`src/rtl/mul64_pkg.sv`:
```
// Shared definitions for the sequential 64x64 multiplier: widths, FSM states
// and the partial-product shift for each state.
package mul64_pkg;

  localparam int HALF_W = 32;
  localparam int FULL_W = 64;
  localparam int PROD_W = 128;

  typedef enum logic [2:0] {
    IDLE = 3'd0,
    P0   = 3'd1,
    P1   = 3'd2,
    P2   = 3'd3,
    P3   = 3'd4,
    DONE = 3'd5
  } state_t;

  // Weight of the partial product computed in each multiply state.
  function automatic logic [6:0] pp_shift(state_t s);
    logic [6:0] sh;
    sh = 7'd0;
    case (s)
      P1, P2:  sh = 7'd32;
      P3:      sh = 7'd64;
      default: sh = 7'd0;
    endcase
    return sh;
  endfunction

endpackage

```
`src/rtl/mul64_seq_ctrl_ve32.sv`:
```
// ve32: purely combinational 32x32 -> 64 unsigned multiplier shared by the
// sequential 64-bit multiplier.
module ve32
  import mul64_pkg::*;
(
  input  logic [HALF_W-1:0] x,
  input  logic [HALF_W-1:0] y,
  output logic [FULL_W-1:0] p
);

  assign p = FULL_W'(x) * FULL_W'(y);

endmodule

```
`src/rtl/mul64_seq_ctrl.sv`:
```
// Sequential 64x64 -> 128 unsigned multiplier built on one shared 32x32 core.
// Optional macro MUL64_ZERO_SKIP_EN bypasses partial products of zero halves.
module mul64_seq_ctrl
  import mul64_pkg::*;
(
  input  logic              clk,
  input  logic              rst,
  input  logic              start,
  input  logic [63:0]       a,
  input  logic [63:0]       b,
  output logic              in_ready,
  output logic              out_valid,
  input  logic              out_ready,
  output logic [127:0]      result,
  output logic              busy
);

  state_t              state_reg, state_next;
  logic [FULL_W-1:0]   a_reg, b_reg;
  logic [PROD_W-1:0]   acc_reg;
  logic [HALF_W-1:0]   mul_x, mul_y;
  logic [FULL_W-1:0]   pp;
  logic                accept;
  logic                a_hi_nz, b_hi_nz;
  logic                in_mult;

  assign in_ready  = (state_reg == IDLE);
  assign accept    = start & in_ready;
  assign out_valid = (state_reg == DONE);
  assign busy      = (state_reg != IDLE);
  assign result    = out_valid ? acc_reg : '0;
  assign a_hi_nz   = |a_reg[FULL_W-1:HALF_W];
  assign b_hi_nz   = |b_reg[FULL_W-1:HALF_W];
  assign in_mult   = (state_reg == P0) || (state_reg == P1) ||
                     (state_reg == P2) || (state_reg == P3);

  // Operand halves for the shared multiplier, selected by the current state.
  always_comb begin
    mul_x = a_reg[HALF_W-1:0];
    mul_y = b_reg[HALF_W-1:0];
    case (state_reg)
      P1: mul_y = b_reg[FULL_W-1:HALF_W];
      P2: mul_x = a_reg[FULL_W-1:HALF_W];
      P3: begin
        mul_x = a_reg[FULL_W-1:HALF_W];
        mul_y = b_reg[FULL_W-1:HALF_W];
      end
      default: ;
    endcase
  end

  ve32 u_ve32 (
    .x (mul_x),
    .y (mul_y),
    .p (pp)
  );

  always_ff @(posedge clk or posedge rst) begin
    if (rst) state_reg <= IDLE;
    else     state_reg <= state_next;
  end

  always_comb begin
    state_next = state_reg;
    case (state_reg)
      IDLE: if (accept) state_next = P0;
`ifdef MUL64_ZERO_SKIP_EN
      // P1 is only reached with b_hi != 0, P2 only with a_hi != 0.
      P0: begin
        if (b_hi_nz)      state_next = P1;
        else if (a_hi_nz) state_next = P2;
        else              state_next = DONE;
      end
      P1: state_next = a_hi_nz ? P2 : DONE;
      P2: state_next = b_hi_nz ? P3 : DONE;
`else
      P0: state_next = P1;
      P1: state_next = P2;
      P2: state_next = P3;
`endif
      P3:   state_next = DONE;
      DONE: if (out_ready) state_next = IDLE;
      default: state_next = IDLE;
    endcase
  end

  always_ff @(posedge clk or posedge rst) begin
    if (rst) begin
      a_reg   <= '0;
      b_reg   <= '0;
      acc_reg <= '0;
    end else if (accept) begin
      a_reg   <= a;
      b_reg   <= b;
      acc_reg <= '0;
    end else if (in_mult) begin
      acc_reg <= acc_reg + ({{(PROD_W-FULL_W){1'b0}}, pp} << pp_shift(state_reg));
    end
  end

endmodule

```
`config.mk`:
```
export PLATFORM = ihp-sg13g2
export DESIGN_NAME = mul64_seq_ctrl
export DESIGN_NICKNAME = d
export VERILOG_FILES = /design/src/rtl/mul64_pkg.sv /design/src/rtl/mul64_seq_ctrl_ve32.sv /design/src/rtl/mul64_seq_ctrl.sv
export SDC_FILE = /design/constraint.sdc
export NUM_CORES = 2
export LEC_CHECK = 0
export BUFFER_PORTS_ARGS = -buffer_cell sg13g2_buf_2
export CAP_MARGIN = 10
export CORE_MARGIN = 20
export CORE_UTILIZATION = 60
export DETAILED_ROUTE_END_ITERATION = 6
export GPL_TIMING_DRIVEN = 0
export PLACE_DENSITY = 0.79
export SETUP_SLACK_MARGIN = 0.15
export SLEW_MARGIN = 20
export SYNTH_ARGS = -nofsm -noshare
export SYNTH_HDL_FRONTEND = slang
export SYNTH_SLANG_ARGS = --single-unit
```
`constraint.sdc`:
```
create_clock -name clk -period 19.85 [get_ports clk]
set_clock_uncertainty 0.2 [all_clocks]
set_input_delay 1.985 -clock clk [delete_from_list [all_inputs] [get_ports clk]]
set_output_delay 1.985 -clock clk [all_outputs]
set_load 0.01 [all_outputs]
```
`ihp-sg13g2_excerpts/config.mk`:
```
# Excerpt of ihp-sg13g2/config.mk
# A value set with ?= is a default, which the design's own settings replace.
export DONT_USE_CELLS += \
sg13g2_lgcp_1 \
sg13g2_sighold \
sg13g2_slgcp_1 \
sg13g2_dfrbp_2
export CORE_MARGIN ?= 17.5
export PLACE_DENSITY ?= 0.65
export MIN_ROUTING_LAYER    ?= Metal2
export MAX_ROUTING_LAYER    ?= Metal5
```
`ihp-sg13g2_excerpts/tech.lef`:
```
# Excerpt of ihp-sg13g2/lef/sg13g2_tech.lef
LAYER Metal2
  TYPE ROUTING ;
  DIRECTION VERTICAL ;
  PITCH 0.48 ;
  WIDTH 0.20 ;
END Metal2
LAYER Metal3
  TYPE ROUTING ;
  DIRECTION HORIZONTAL ;
  PITCH 0.42 ;
  WIDTH 0.20 ;
END Metal3
LAYER Metal4
  TYPE ROUTING ;
  DIRECTION VERTICAL ;
  PITCH 0.48 ;
  WIDTH 0.20 ;
END Metal4
LAYER Metal5
  TYPE ROUTING ;
  DIRECTION HORIZONTAL ;
  PITCH 0.42 ;
  WIDTH 0.20 ;
END Metal5
# Excerpt of ihp-sg13g2/lef/sg13g2_stdcell.lef
SITE CoreSite
  CLASS CORE ;
  SIZE 0.48 BY 3.78 ;
END CoreSite
```
`ihp-sg13g2_excerpts/setRC.tcl`:
```
# Excerpt of ihp-sg13g2/setRC.tcl
# kohm/um and pF/um, for estimates until the routed wires are extracted.
set_layer_rc -layer Metal2 -resistance 2.53519E-03 -capacitance 1.69121E-04
set_layer_rc -layer Metal3 -resistance 1.54329E-03 -capacitance 1.82832E-04
set_layer_rc -layer Metal4 -resistance 6.31424E-04 -capacitance 1.66454E-04
set_layer_rc -layer Metal5 -resistance 6.84051E-04 -capacitance 8.57431E-05
set_wire_rc -signal -resistance 2.07259E-03 -capacitance 1.73072E-04
set_wire_rc -clock -resistance 2.48603E-03 -capacitance 1.44812E-04
```
`ihp-sg13g2_excerpts/cells.lib`:
```
/* Excerpt of the cell library that the flow read, with its values unchanged. It holds, for a
   selection of cell families, the type with the most instances after synthesis. Some cells of the
   worst setup path after synthesis are included. Delay tables are given for some arcs of that path,
   cut to the rows and columns near its slews and loads. Where several tables fit an arc's edges,
   the slowest sets its delay; tables that set no delay on this path are left out. Other cells,
   attributes and tables are omitted. */
/* ihp-sg13g2/lib/sg13g2_stdcell_typ_1p20V_25C.lib */
library (sg13g2_stdcell_typ_1p20V_25C) {
  delay_model : table_lookup;
  capacitive_load_unit (1,pf);
  leakage_power_unit : "1pW";
  time_unit : "1ns";
  voltage_unit : "1V";
  input_threshold_pct_fall : 50;
  input_threshold_pct_rise : 50;
  nom_temperature : 25;
  nom_voltage : 1.2;
  output_threshold_pct_fall : 50;
  output_threshold_pct_rise : 50;
  slew_lower_threshold_pct_fall : 20;
  slew_lower_threshold_pct_rise : 20;
  slew_upper_threshold_pct_fall : 80;
  slew_upper_threshold_pct_rise : 80;
  operating_conditions (sg13g2_stdcell_typ_1p20V_25C) {
    process : 1;
    temperature : 25;
    voltage : 1.2;
  }
  lu_table_template (TIMING_DELAY_7x7ds1) {
    variable_1 : input_net_transition;
    variable_2 : total_output_net_capacitance;
  }
  cell (sg13g2_a21o_1) {
    area : 12.7008;
    pin (X) {
      direction : "output";
      function : "((A1*A2)+B1)";
      timing () {
        related_pin : "A1";
        timing_sense : positive_unate;
        timing_type : combinational;
        when : "!B1";
        cell_rise (TIMING_DELAY_7x7ds1) {
          index_1 ("0.0186, 0.0966, 0.174");
          index_2 ("0.001, 0.0234, 0.039");
          values ( \
            "0.0807687, 0.15146, 0.195473", \
            "0.116643, 0.187459, 0.231451", \
            "0.142067, 0.214006, 0.258032" \
          );
        }
      }
    }
    pin (A1) {
      direction : "input";
      capacitance : 0.00271758;
      rise_capacitance : 0.00270998;
      fall_capacitance : 0.00272519;
    }
    pin (A2) {
      direction : "input";
      capacitance : 0.00280734;
      rise_capacitance : 0.00285139;
      fall_capacitance : 0.00276328;
    }
    pin (B1) {
      direction : "input";
      capacitance : 0.00263163;
      rise_capacitance : 0.00269596;
      fall_capacitance : 0.00256731;
    }
  }
  cell (sg13g2_and2_1) {
    area : 9.072;
    pin (X) {
      direction : "output";
      function : "(A*B)";
      timing () {
        related_pin : "B";
        timing_sense : positive_unate;
        timing_type : combinational;
        cell_fall (TIMING_DELAY_7x7ds1) {
          index_1 ("0.0186, 0.0966, 0.174");
          index_2 ("0.001, 0.0234, 0.039");
          values ( \
            "0.0614448, 0.117965, 0.153018", \
            "0.0973659, 0.155017, 0.190214", \
            "0.120862, 0.179861, 0.215178" \
          );
        }
      }
    }
    pin (A) {
      direction : "input";
      capacitance : 0.00254256;
      rise_capacitance : 0.00254437;
      fall_capacitance : 0.00254074;
    }
    pin (B) {
      direction : "input";
      capacitance : 0.00253612;
      rise_capacitance : 0.0025895;
      fall_capacitance : 0.00248274;
    }
  }
  cell (sg13g2_buf_16) {
    area : 45.36;
    pin (X) {
      direction : "output";
      function : "A";
      timing () {
        related_pin : "A";
        timing_sense : positive_unate;
        timing_type : combinational;
        cell_fall (TIMING_DELAY_7x7ds1) {
          index_1 ("0.0186, 0.0966, 0.174");
          index_2 ("0.001, 0.3744");
          values ( \
            "0.0631229, 0.12956", \
            "0.100157, 0.167888", \
            "0.124746, 0.194519" \
          );
        }
      }
    }
    pin (A) {
      direction : "input";
      capacitance : 0.0170499;
      rise_capacitance : 0.0173358;
      fall_capacitance : 0.016764;
    }
  }
  cell (sg13g2_nand2_1) {
    area : 7.2576;
    cell_leakage_power : 81.2456;
    pin (Y) {
      direction : "output";
      function : "!(A*B)";
    }
    pin (A) {
      direction : "input";
      capacitance : 0.00288593;
      rise_capacitance : 0.00292764;
      fall_capacitance : 0.00284422;
    }
    pin (B) {
      direction : "input";
      capacitance : 0.00297812;
      rise_capacitance : 0.00309603;
      fall_capacitance : 0.0028602;
    }
  }
  cell (sg13g2_nor2_1) {
    area : 7.2576;
    cell_leakage_power : 82.9235;
    pin (Y) {
      direction : "output";
      function : "!(A+B)";
    }
    pin (A) {
      direction : "input";
      capacitance : 0.00304068;
      rise_capacitance : 0.00301218;
      fall_capacitance : 0.00306918;
    }
    pin (B) {
      direction : "input";
      capacitance : 0.00291906;
      rise_capacitance : 0.00299277;
      fall_capacitance : 0.00284534;
    }
  }
  cell (sg13g2_o21ai_1) {
    area : 9.072;
    cell_leakage_power : 126.64;
    pin (Y) {
      direction : "output";
      function : "!((A1+A2)*B1)";
      timing () {
        related_pin : "A2";
        timing_sense : negative_unate;
        timing_type : combinational;
        cell_fall (TIMING_DELAY_7x7ds1) {
          index_1 ("0.0186, 0.0966");
          index_2 ("0.001, 0.0234");
          values ( \
            "0.0393224, 0.133673", \
            "0.0625656, 0.168741" \
          );
        }
      }
    }
    pin (A1) {
      direction : "input";
      capacitance : 0.00337155;
      rise_capacitance : 0.00346418;
      fall_capacitance : 0.00327892;
    }
    pin (A2) {
      direction : "input";
      capacitance : 0.0033406;
      rise_capacitance : 0.00352754;
      fall_capacitance : 0.00315366;
    }
    pin (B1) {
      direction : "input";
      capacitance : 0.00320963;
      rise_capacitance : 0.00329962;
      fall_capacitance : 0.00311964;
    }
  }
  cell (sg13g2_xnor2_1) {
    area : 14.5152;
    cell_leakage_power : 194.767;
    pin (Y) {
      direction : "output";
      function : "!(A^B)";
    }
    pin (A) {
      direction : "input";
      capacitance : 0.00562179;
      rise_capacitance : 0.00565498;
      fall_capacitance : 0.0055886;
    }
    pin (B) {
      direction : "input";
      capacitance : 0.00508831;
      rise_capacitance : 0.00510961;
      fall_capacitance : 0.00506701;
    }
  }
}
```
Word-level counts from Yosys, hierarchy flattened
Index checks and enable logic that the tools add are counted.
{ "classes": {"add_sub_neg": 1, "mul": 1, "eq_ne": 7, "n_shift": 1, "muxes": 11, "bitwise_logic": 1, "n_reduce_logical": 10} }
{ "ops": {"columns": ["op", "count"], "rows": [
  ["2-to-1 mux 128 bit", 3],
  ["adder 128 bit", 1],
  ["<< shifter 64 x 7 -> 128 bit", 1],
  ["multiplier 32 x 32 -> 64 bit", 1],
  ["2-to-1 mux 32 bit", 2],
  ["case mux 3 bit (6 select lines)", 1],
  ["2-to-1 mux 7 bit", 2],
  ["case mux 7 bit (2 select lines)", 1],
  ["== test 3 x 2 -> 1 bit, second input constant", 2],
  ["== test 3 bit, second input constant", 2],
  ["2-to-1 mux 3 bit", 2],
  ["OR reduction 2 bit", 3],
  ["!= test 2 x 1 -> 1 bit, second input constant", 2],
  ["== test 3 x 1 -> 1 bit, second input constant", 1],
  ["logical NOT 3 bit", 1],
  ["logical OR 1 bit", 3],
  ["nonzero test 3 bit", 1],
  ["AND reduction 2 bit", 1],
  ["nonzero test 2 bit", 1],
  ["AND 1 bit", 1]
]} }
{ "totals": {"register_bits": 259, "out_inout_bits": 131, "elab_cells": 36} }

Depth between registers and ports, before layout
{ "logic_depth": {"word_depth": 10, "depth_mapped": 80} }

By module
A second synthesis with hierarchy kept.
{ "unflattened": {"cells_unflattened": 12283, "area_unflattened_um2": 137186.9} }
{ "modules_own_cells": {"columns": ["mod", "instances", "cells_each", "area_each_um2", "seq_area_each_um2"], "rows": [
  ["ve32", 1, 8234, 87458.2, 0.0],
  ["mul64_seq_ctrl", 1, 4049, 49728.7, 12688.1]
]} }

Least setup slack after synthesis
OpenSTA, ideal clock, no wires.
{ "synth_path": {"path_type": "register to register", "from": "reg state_reg[0]", "to": "reg acc_reg[126]", "setup_ns": 0.131, "t_arrival_ns": 7.845, "slack_ns": 11.674, "stages_incl_launch_ff": 76, "path_buffers": 23, "synth_period_minus_slack_ns": 8.176, "cell_sequence": "dfrbpq_1 -> buf_16 -> nand3b_1 -> buf_4 -> and2_2 -> buf_8 -> buf_16 -> buf_16 -> a221oi_1 -> buf_4 -> buf_16 -> buf_8 -> buf_8 -> nand4_1 -> a21oi_2 -> nand3_1 -> a21oi_2 -> xor2_1 -> [... 40 more ...] -> o21ai_1 -> a21o_2 -> buf_8 -> a21oi_1 -> o21ai_1 -> a21o_1 -> a21oi_2 -> o21ai_1 -> a21oi_2 -> o21ai_1 -> a21oi_2 -> nor3_1 -> o21ai_1 -> and2_1 -> buf_2 -> o21ai_1 -> a21o_1 -> a22oi_1"} }
{ "synth_between": {"elab_chain_cells": 9, "word_cells_on_any_way": 23, "classes_between": "add/sub (1); mul (1); eq/ne (4); shift (1); mux (7); bitwise (1); reduce/logical (8)"} }
{ "synth_rtl": {"columns": ["element", "line_no", "source"], "rows": [
  ["start: declaration", "mul64_seq_ctrl.sv:18", "state_t state_reg, state_next;"],
  ["start signal: assignment", "mul64_seq_ctrl.sv:60", "else state_reg <= state_next;"],
  ["branches (longest 9 deep; another with adder 128 bit)", null, null],
  ["end signal: assignment", "mul64_seq_ctrl.sv:97", "acc_reg <= acc_reg + ({{(PROD_W-FULL_W){1'b0}}, pp} << pp_shift(state_reg));"],
  ["end: declaration", "mul64_seq_ctrl.sv:20", "logic [PROD_W-1:0] acc_reg;"]
]} }
Several ways; the timed one is not identified. The select of a mux whose other input is x is not followed.
A chain may end at the register's enable or synchronous reset.

Final worst setup path
{ "layout_path": {"from": "reg state_reg[0]", "to": "reg acc_reg[122]"} }
The elaborated chain is that of the path after synthesis.

Cells and area after synthesis, for the excerpt's cell types
{ "synth_cell_usage": {"columns": ["cell", "count", "total_area_um2"], "rows": [
  ["nand2_1", 1571, 11401.7],
  ["xnor2_1", 1321, 19174.6],
  ["o21ai_1", 1303, 11820.8],
  ["nor2_1", 1059, 7685.8],
  ["a21o_1", 372, 4724.7],
  ["and2_1", 325, 2948.4],
  ["buf_16", 46, 2086.6],
  ["types not in the excerpt (34)", 7306, 90729.5],
  ["total", 13303, 150572.1]
]} }

Slew, load and delay along the worst setup path after synthesis
OpenSTA, ideal clock, no wires.
{ "synth_path_start": {"path_type": "register to register", "launch_clock_arrival_ns": 0.0000} }
{ "synth_arcs": {"columns": ["cell", "pins", "edges", "input_transition_ns", "output_load_pF", "arc_delay_ns", "out_arrival_ns"], "rows": [
  ["dfrbpq_1", "CLK -> Q", "rise -> rise", 0.0000, 0.0173, 0.1948, 0.1948],
  ["buf_16", "A -> X", "rise -> rise", 0.0798, 0.0346, 0.0923, 0.2871],
  ["nand3b_1", "C -> Y", "rise -> fall", 0.0254, 0.0036, 0.0779, 0.3650],
  ["buf_4", "A -> X", "fall -> fall", 0.0575, 0.0214, 0.0953, 0.4604],
  ["and2_2", "A -> X", "fall -> fall", 0.0324, 0.0084, 0.0869, 0.5472],
  ["buf_8", "A -> X", "fall -> fall", 0.0294, 0.0256, 0.0769, 0.6241],
  ["buf_16", "A -> X", "fall -> fall", 0.0255, 0.0434, 0.0740, 0.6981],
  ["buf_16", "A -> X", "fall -> fall", 0.0243, 0.0350, 0.0719, 0.7699],
  ["a221oi_1", "A2 -> Y", "fall -> rise", 0.0227, 0.0039, 0.1457, 0.9156],
  ["buf_4", "A -> X", "rise -> rise", 0.1181, 0.0324, 0.1470, 1.0627],
  ["buf_16", "A -> X", "rise -> rise", 0.0524, 0.0509, 0.0822, 1.1449],
  ["buf_8", "A -> X", "rise -> rise", 0.0280, 0.0369, 0.0745, 1.2194],
  ["[... 52 more ...]", null, null, null, null, null, null],
  ["a21oi_2", "A1 -> Y", "rise -> fall", 0.0412, 0.0090, 0.0619, 6.8632],
  ["o21ai_1", "A1 -> Y", "fall -> rise", 0.0660, 0.0062, 0.1209, 6.9841],
  ["a21oi_2", "A2 -> Y", "rise -> fall", 0.0999, 0.0111, 0.0931, 7.0772],
  ["o21ai_1", "A2 -> Y", "fall -> rise", 0.0675, 0.0062, 0.1143, 7.1914],
  ["a21oi_2", "A2 -> Y", "rise -> fall", 0.1027, 0.0148, 0.1026, 7.2941],
  ["nor3_1", "B -> Y", "fall -> rise", 0.0692, 0.0035, 0.1104, 7.4044],
  ["o21ai_1", "A2 -> Y", "rise -> fall", 0.0912, 0.0025, 0.0679, 7.4723],
  ["and2_1", "B -> X", "fall -> fall", 0.0394, 0.0026, 0.0750, 7.5474],
  ["buf_2", "A -> X", "fall -> fall", 0.0207, 0.0091, 0.0729, 7.6203],
  ["o21ai_1", "A2 -> Y", "fall -> rise", 0.0275, 0.0027, 0.0740, 7.6942],
  ["a21o_1", "A1 -> X", "rise -> rise", 0.0695, 0.0031, 0.1107, 7.8050],
  ["a22oi_1", "B2 -> Y", "rise -> fall", 0.0305, 0.0014, 0.0403, 7.8452]
]} }
{ "synth_path_end": {"t_arrival_ns": 7.8452, "required_ns": 19.5190, "slack_ns": 11.6738} }

==> results.sh <==
export IMPL_synth_top_cell_area_share_pct=12.7
export IMPL_antenna_found_initial=1
export IMPL_avgViaCountPerCell=7.37
export IMPL_crit_path_max_fanout=8
export IMPL_hold_viol_final=0
export IMPL_hp_class="flop to flop"
export IMPL_io_pins=263
export IMPL_ys_types=41
export IMPL_path_clk_slew_ns=0.03
export IMPL_grtUsageTotal_pct=22.4
export IMPL_dp_hpwl_mm=463
export IMPL_portBuffers=262
export IMPL_syn_area_per_cell_um2=11.3
export IMPL_fp_dieW_um=541
export IMPL_route_metal3_wl_mm=215
export IMPL_wl_metal4_mm=103
export IMPL_required_ns=19.89
export IMPL_status="finished, violations left"
export IMPL_gp_congestion=0.695
export IMPL_clk_latency_ns=0.39
export IMPL_tightest_slew_ns=0.727
export IMPL_htreeDepth=3
export IMPL_synth_seq_area_share_pct=8.43
export IMPL_wl_mm=534
export IMPL_vias=106000
export IMPL_ctsRootBufferMaster="buf_16"
export IMPL_ant_nets=0
export IMPL_violations="design-rule violations"
export IMPL_yosys_area_top_type="xnor2_1"
export IMPL_rrSetupSlack_ns=6.79
export IMPL_maxCapViolCount=0
export IMPL_rows=131
export IMPL_drv_fanout=0
export IMPL_antenna_cells=0
export IMPL_end_kind="flop"
export IMPL_cts_tree="done"
export IMPL_cts_setup_buffers=0
export IMPL_wl_metal2_mm=191
export IMPL_fmax_ghz=0.0766
export IMPL_grt_ovfl_total=0
export IMPL_synthFlopType="dfrbpq_1"
export IMPL_synth_warnings=1
export IMPL_crit_path_top_delay_cell="a221oi_1"
export IMPL_finalCriticalPeriod_ns=13.06
export IMPL_largest_reg_flops=128
export IMPL_syn_area_um2=151000
export IMPL_synth_seq_cells=259
export IMPL_dr_pass1_iters=7
export IMPL_setup_viol=0
export IMPL_drive_above_1_share_pct=10.4
export IMPL_cts_sinks=259
export IMPL_rr_worst_depth=78
export IMPL_whs_path_depth=2
export IMPL_syn_num_nets=13400
export IMPL_grt_pass1_wl_mm=747
export IMPL_cpMostUsedCell="buf_8"
export IMPL_cp_top_family="buffers and inverters"
export IMPL_crit_buf_inv=30
export IMPL_grt_max_degree=11
export IMPL_dr_max_layer_used="Metal5"
export IMPL_cp_num_cells=78
export IMPL_path_class="flop to flop"
export IMPL_routedWlPerCell_um=37.1
export IMPL_die_area_um2=293000
export IMPL_setup_tns_ns=0
export IMPL_slew_headroom_pct=71.0
export IMPL_grt_pass1_vias=94900
export IMPL_nets=14500
export IMPL_synthCells=13300
export IMPL_core_um2=248000
export IMPL_initialDrtViolationCount=12500
export IMPL_syn2layout_area_growth_pct=6.81
export IMPL_cts_buffers=42
export IMPL_synthTopCellsByArea="xnor2_1 13%, dfrbpq_1 8.4%, o21ai_1 7.9%"
export IMPL_slew_violations=0
export IMPL_arrival_ns=13.10
export IMPL_critical_path_max_stage_delay_ns=0.48
export IMPL_cts_buffer_depth=3
export IMPL_cts_resized=0
export IMPL_start_kind="flop"
export IMPL_fill_cells=13600
export IMPL_start_util_pct=60.7
export IMPL_dieHeight_um=541
export IMPL_grt_setup_unrepaired="false"
export IMPL_n_tap_cell=0
export IMPL_route_detailed_drc=11
export IMPL_cts_hold_fix_buffers=0
export IMPL_finalCritPeriodShare_pct=65.8
==> Yosys cell counts (50+ instances only) <==
| cell type | number |
|---|---|
| inv_1 | 348 |
| o21ai_1 | 1303 |
| a21o_1 | 372 |
| buf_2 | 414 |
| a22oi_1 | 420 |
| buf_8 | 321 |
| dfrbpq_1 | 259 |
| nor2_1 | 1059 |
| nand4_1 | 332 |
| nand2_1 | 1571 |
| a221oi_1 | 478 |
| and2_1 | 325 |
| buf_4 | 279 |
| nor3_1 | 269 |
| nor2b_1 | 133 |
| nor4_1 | 66 |
| or3_1 | 212 |
| nand3_1 | 426 |
| xor2_1 | 410 |
| and3_1 | 141 |
| xnor2_1 | 1321 |
| nand2b_1 | 187 |
| a21oi_1 | 913 |
| mux2_1 | 235 |
| nand3b_1 | 92 |
| buf_1 | 1011 |
| and4_1 | 50 |
| or2_1 | 167 |
==> layer usage <==
metal | track usage [%] | up-vias
Metal1 | - | 47600
Metal2 | 45.9 | 47200
Metal3 | 33.9 | 9648
Metal4 | 8.85 | 1614
Metal5 | 2.49 | -
==> cell families (layout without fill, tap and decap cells) <==
kind of cell	after synthesis	count (layout)	share of synthesized area [%]
simple gates	5118	5118	29.7
compound gates	3533	3533	24.6
buf+inv	2427	3516	17.8
xor+xnor	1731	1731	16.7
flops	259	259	8.43
mux	235	235	2.83
==> worst register-to-register path, delay by kind of cell, from the launching register on <==
family	cells	stage delay [ns]
AO/OA/AOI/OAI	28	4.07
XOR/XNOR	9	1.63
buffers and inverters	30	5.27
flip-flops	1	0.26
AND/OR/NAND/NOR	11	1.53
==> cell usage in the layout, fill, tap and decap left out, types with 2 or more instances in the layout <==
master / instances
and2_1: 325
buf_4: 279
inv_4: 2
nor4_1: 66
nand4_1: 332
nor4_2: 13
or3_1: 212
buf_2: 676
nand2_1: 1571
nor2_2: 20
nand2_2: 15
inv_2: 7
a22oi_1: 420
nor3_2: 15
xor2_1: 410
nand3b_1: 92
and2_2: 2
nand3_1: 426
nand2b_1: 187
a21oi_2: 41
nor3_1: 269
nor2_1: 1059
buf_8: 321
a21o_1: 372
or4_1: 20
buf_1: 1787
o21ai_1: 1303
a21o_2: 6
a21oi_1: 913
nor2b_1: 133
and4_1: 50
nand2b_2: 2
buf_16: 95
a221oi_1: 478
xnor2_1: 1321
or2_1: 167
and3_1: 141
mux2_1: 235
dfrbpq_1: 259
inv_1: 349
==> path summary, 6_finish.rpt <==
path / startpoint / end
min: acc_reg[43]$_DFFE_PP0P_ / acc_reg[43]$_DFFE_PP0P_
max: state_reg[0]$_DFFE_PP0P_ / acc_reg[122]$_DFFE_PP0P_
max reg2reg: state_reg[0]$_DFFE_PP0P_ / acc_reg[122]$_DFFE_PP0P_
min in group asynchronous: rst / a_reg[30]$_DFFE_PP0P_
max in group asynchronous: rst / acc_reg[53]$_DFFE_PP0P_
min reg2reg: acc_reg[43]$_DFFE_PP0P_ / acc_reg[43]$_DFFE_PP0P_
==> final cells by class <==
class	instances	area, um2	area share [%]
Buffer	2071	24800	15.4
Clock buffer	49	2220	1.38
Clock inverter	2	16.3	0.0102
Inverter	356	1960	1.22
Multi-Input combinational cell	10600	111000	69.1
Sequential cell	259	12700	7.89
Timing Repair Buffer	1038	8010	4.98
==> stage by stage <==
stage	util (%)	instance area [um2]	hold WS (ns)	worst slack, ns	cells
global route	64.9	161000	0.101	6.44	14400
global placement	61.7	153000	0.0701	9.45	13600
finish	64.9	161000	0.0854	6.79	14400
CTS	64.9	161000	0.0845	7.22	14400
floorplan	-	151000	0.0605	11.67	13300
detailed placement	64.0	159000	0.0771	7.28	14300
Power is not shown: default switching activity piles up to over one toggle a cycle in this logic, so the estimate is an artifact.
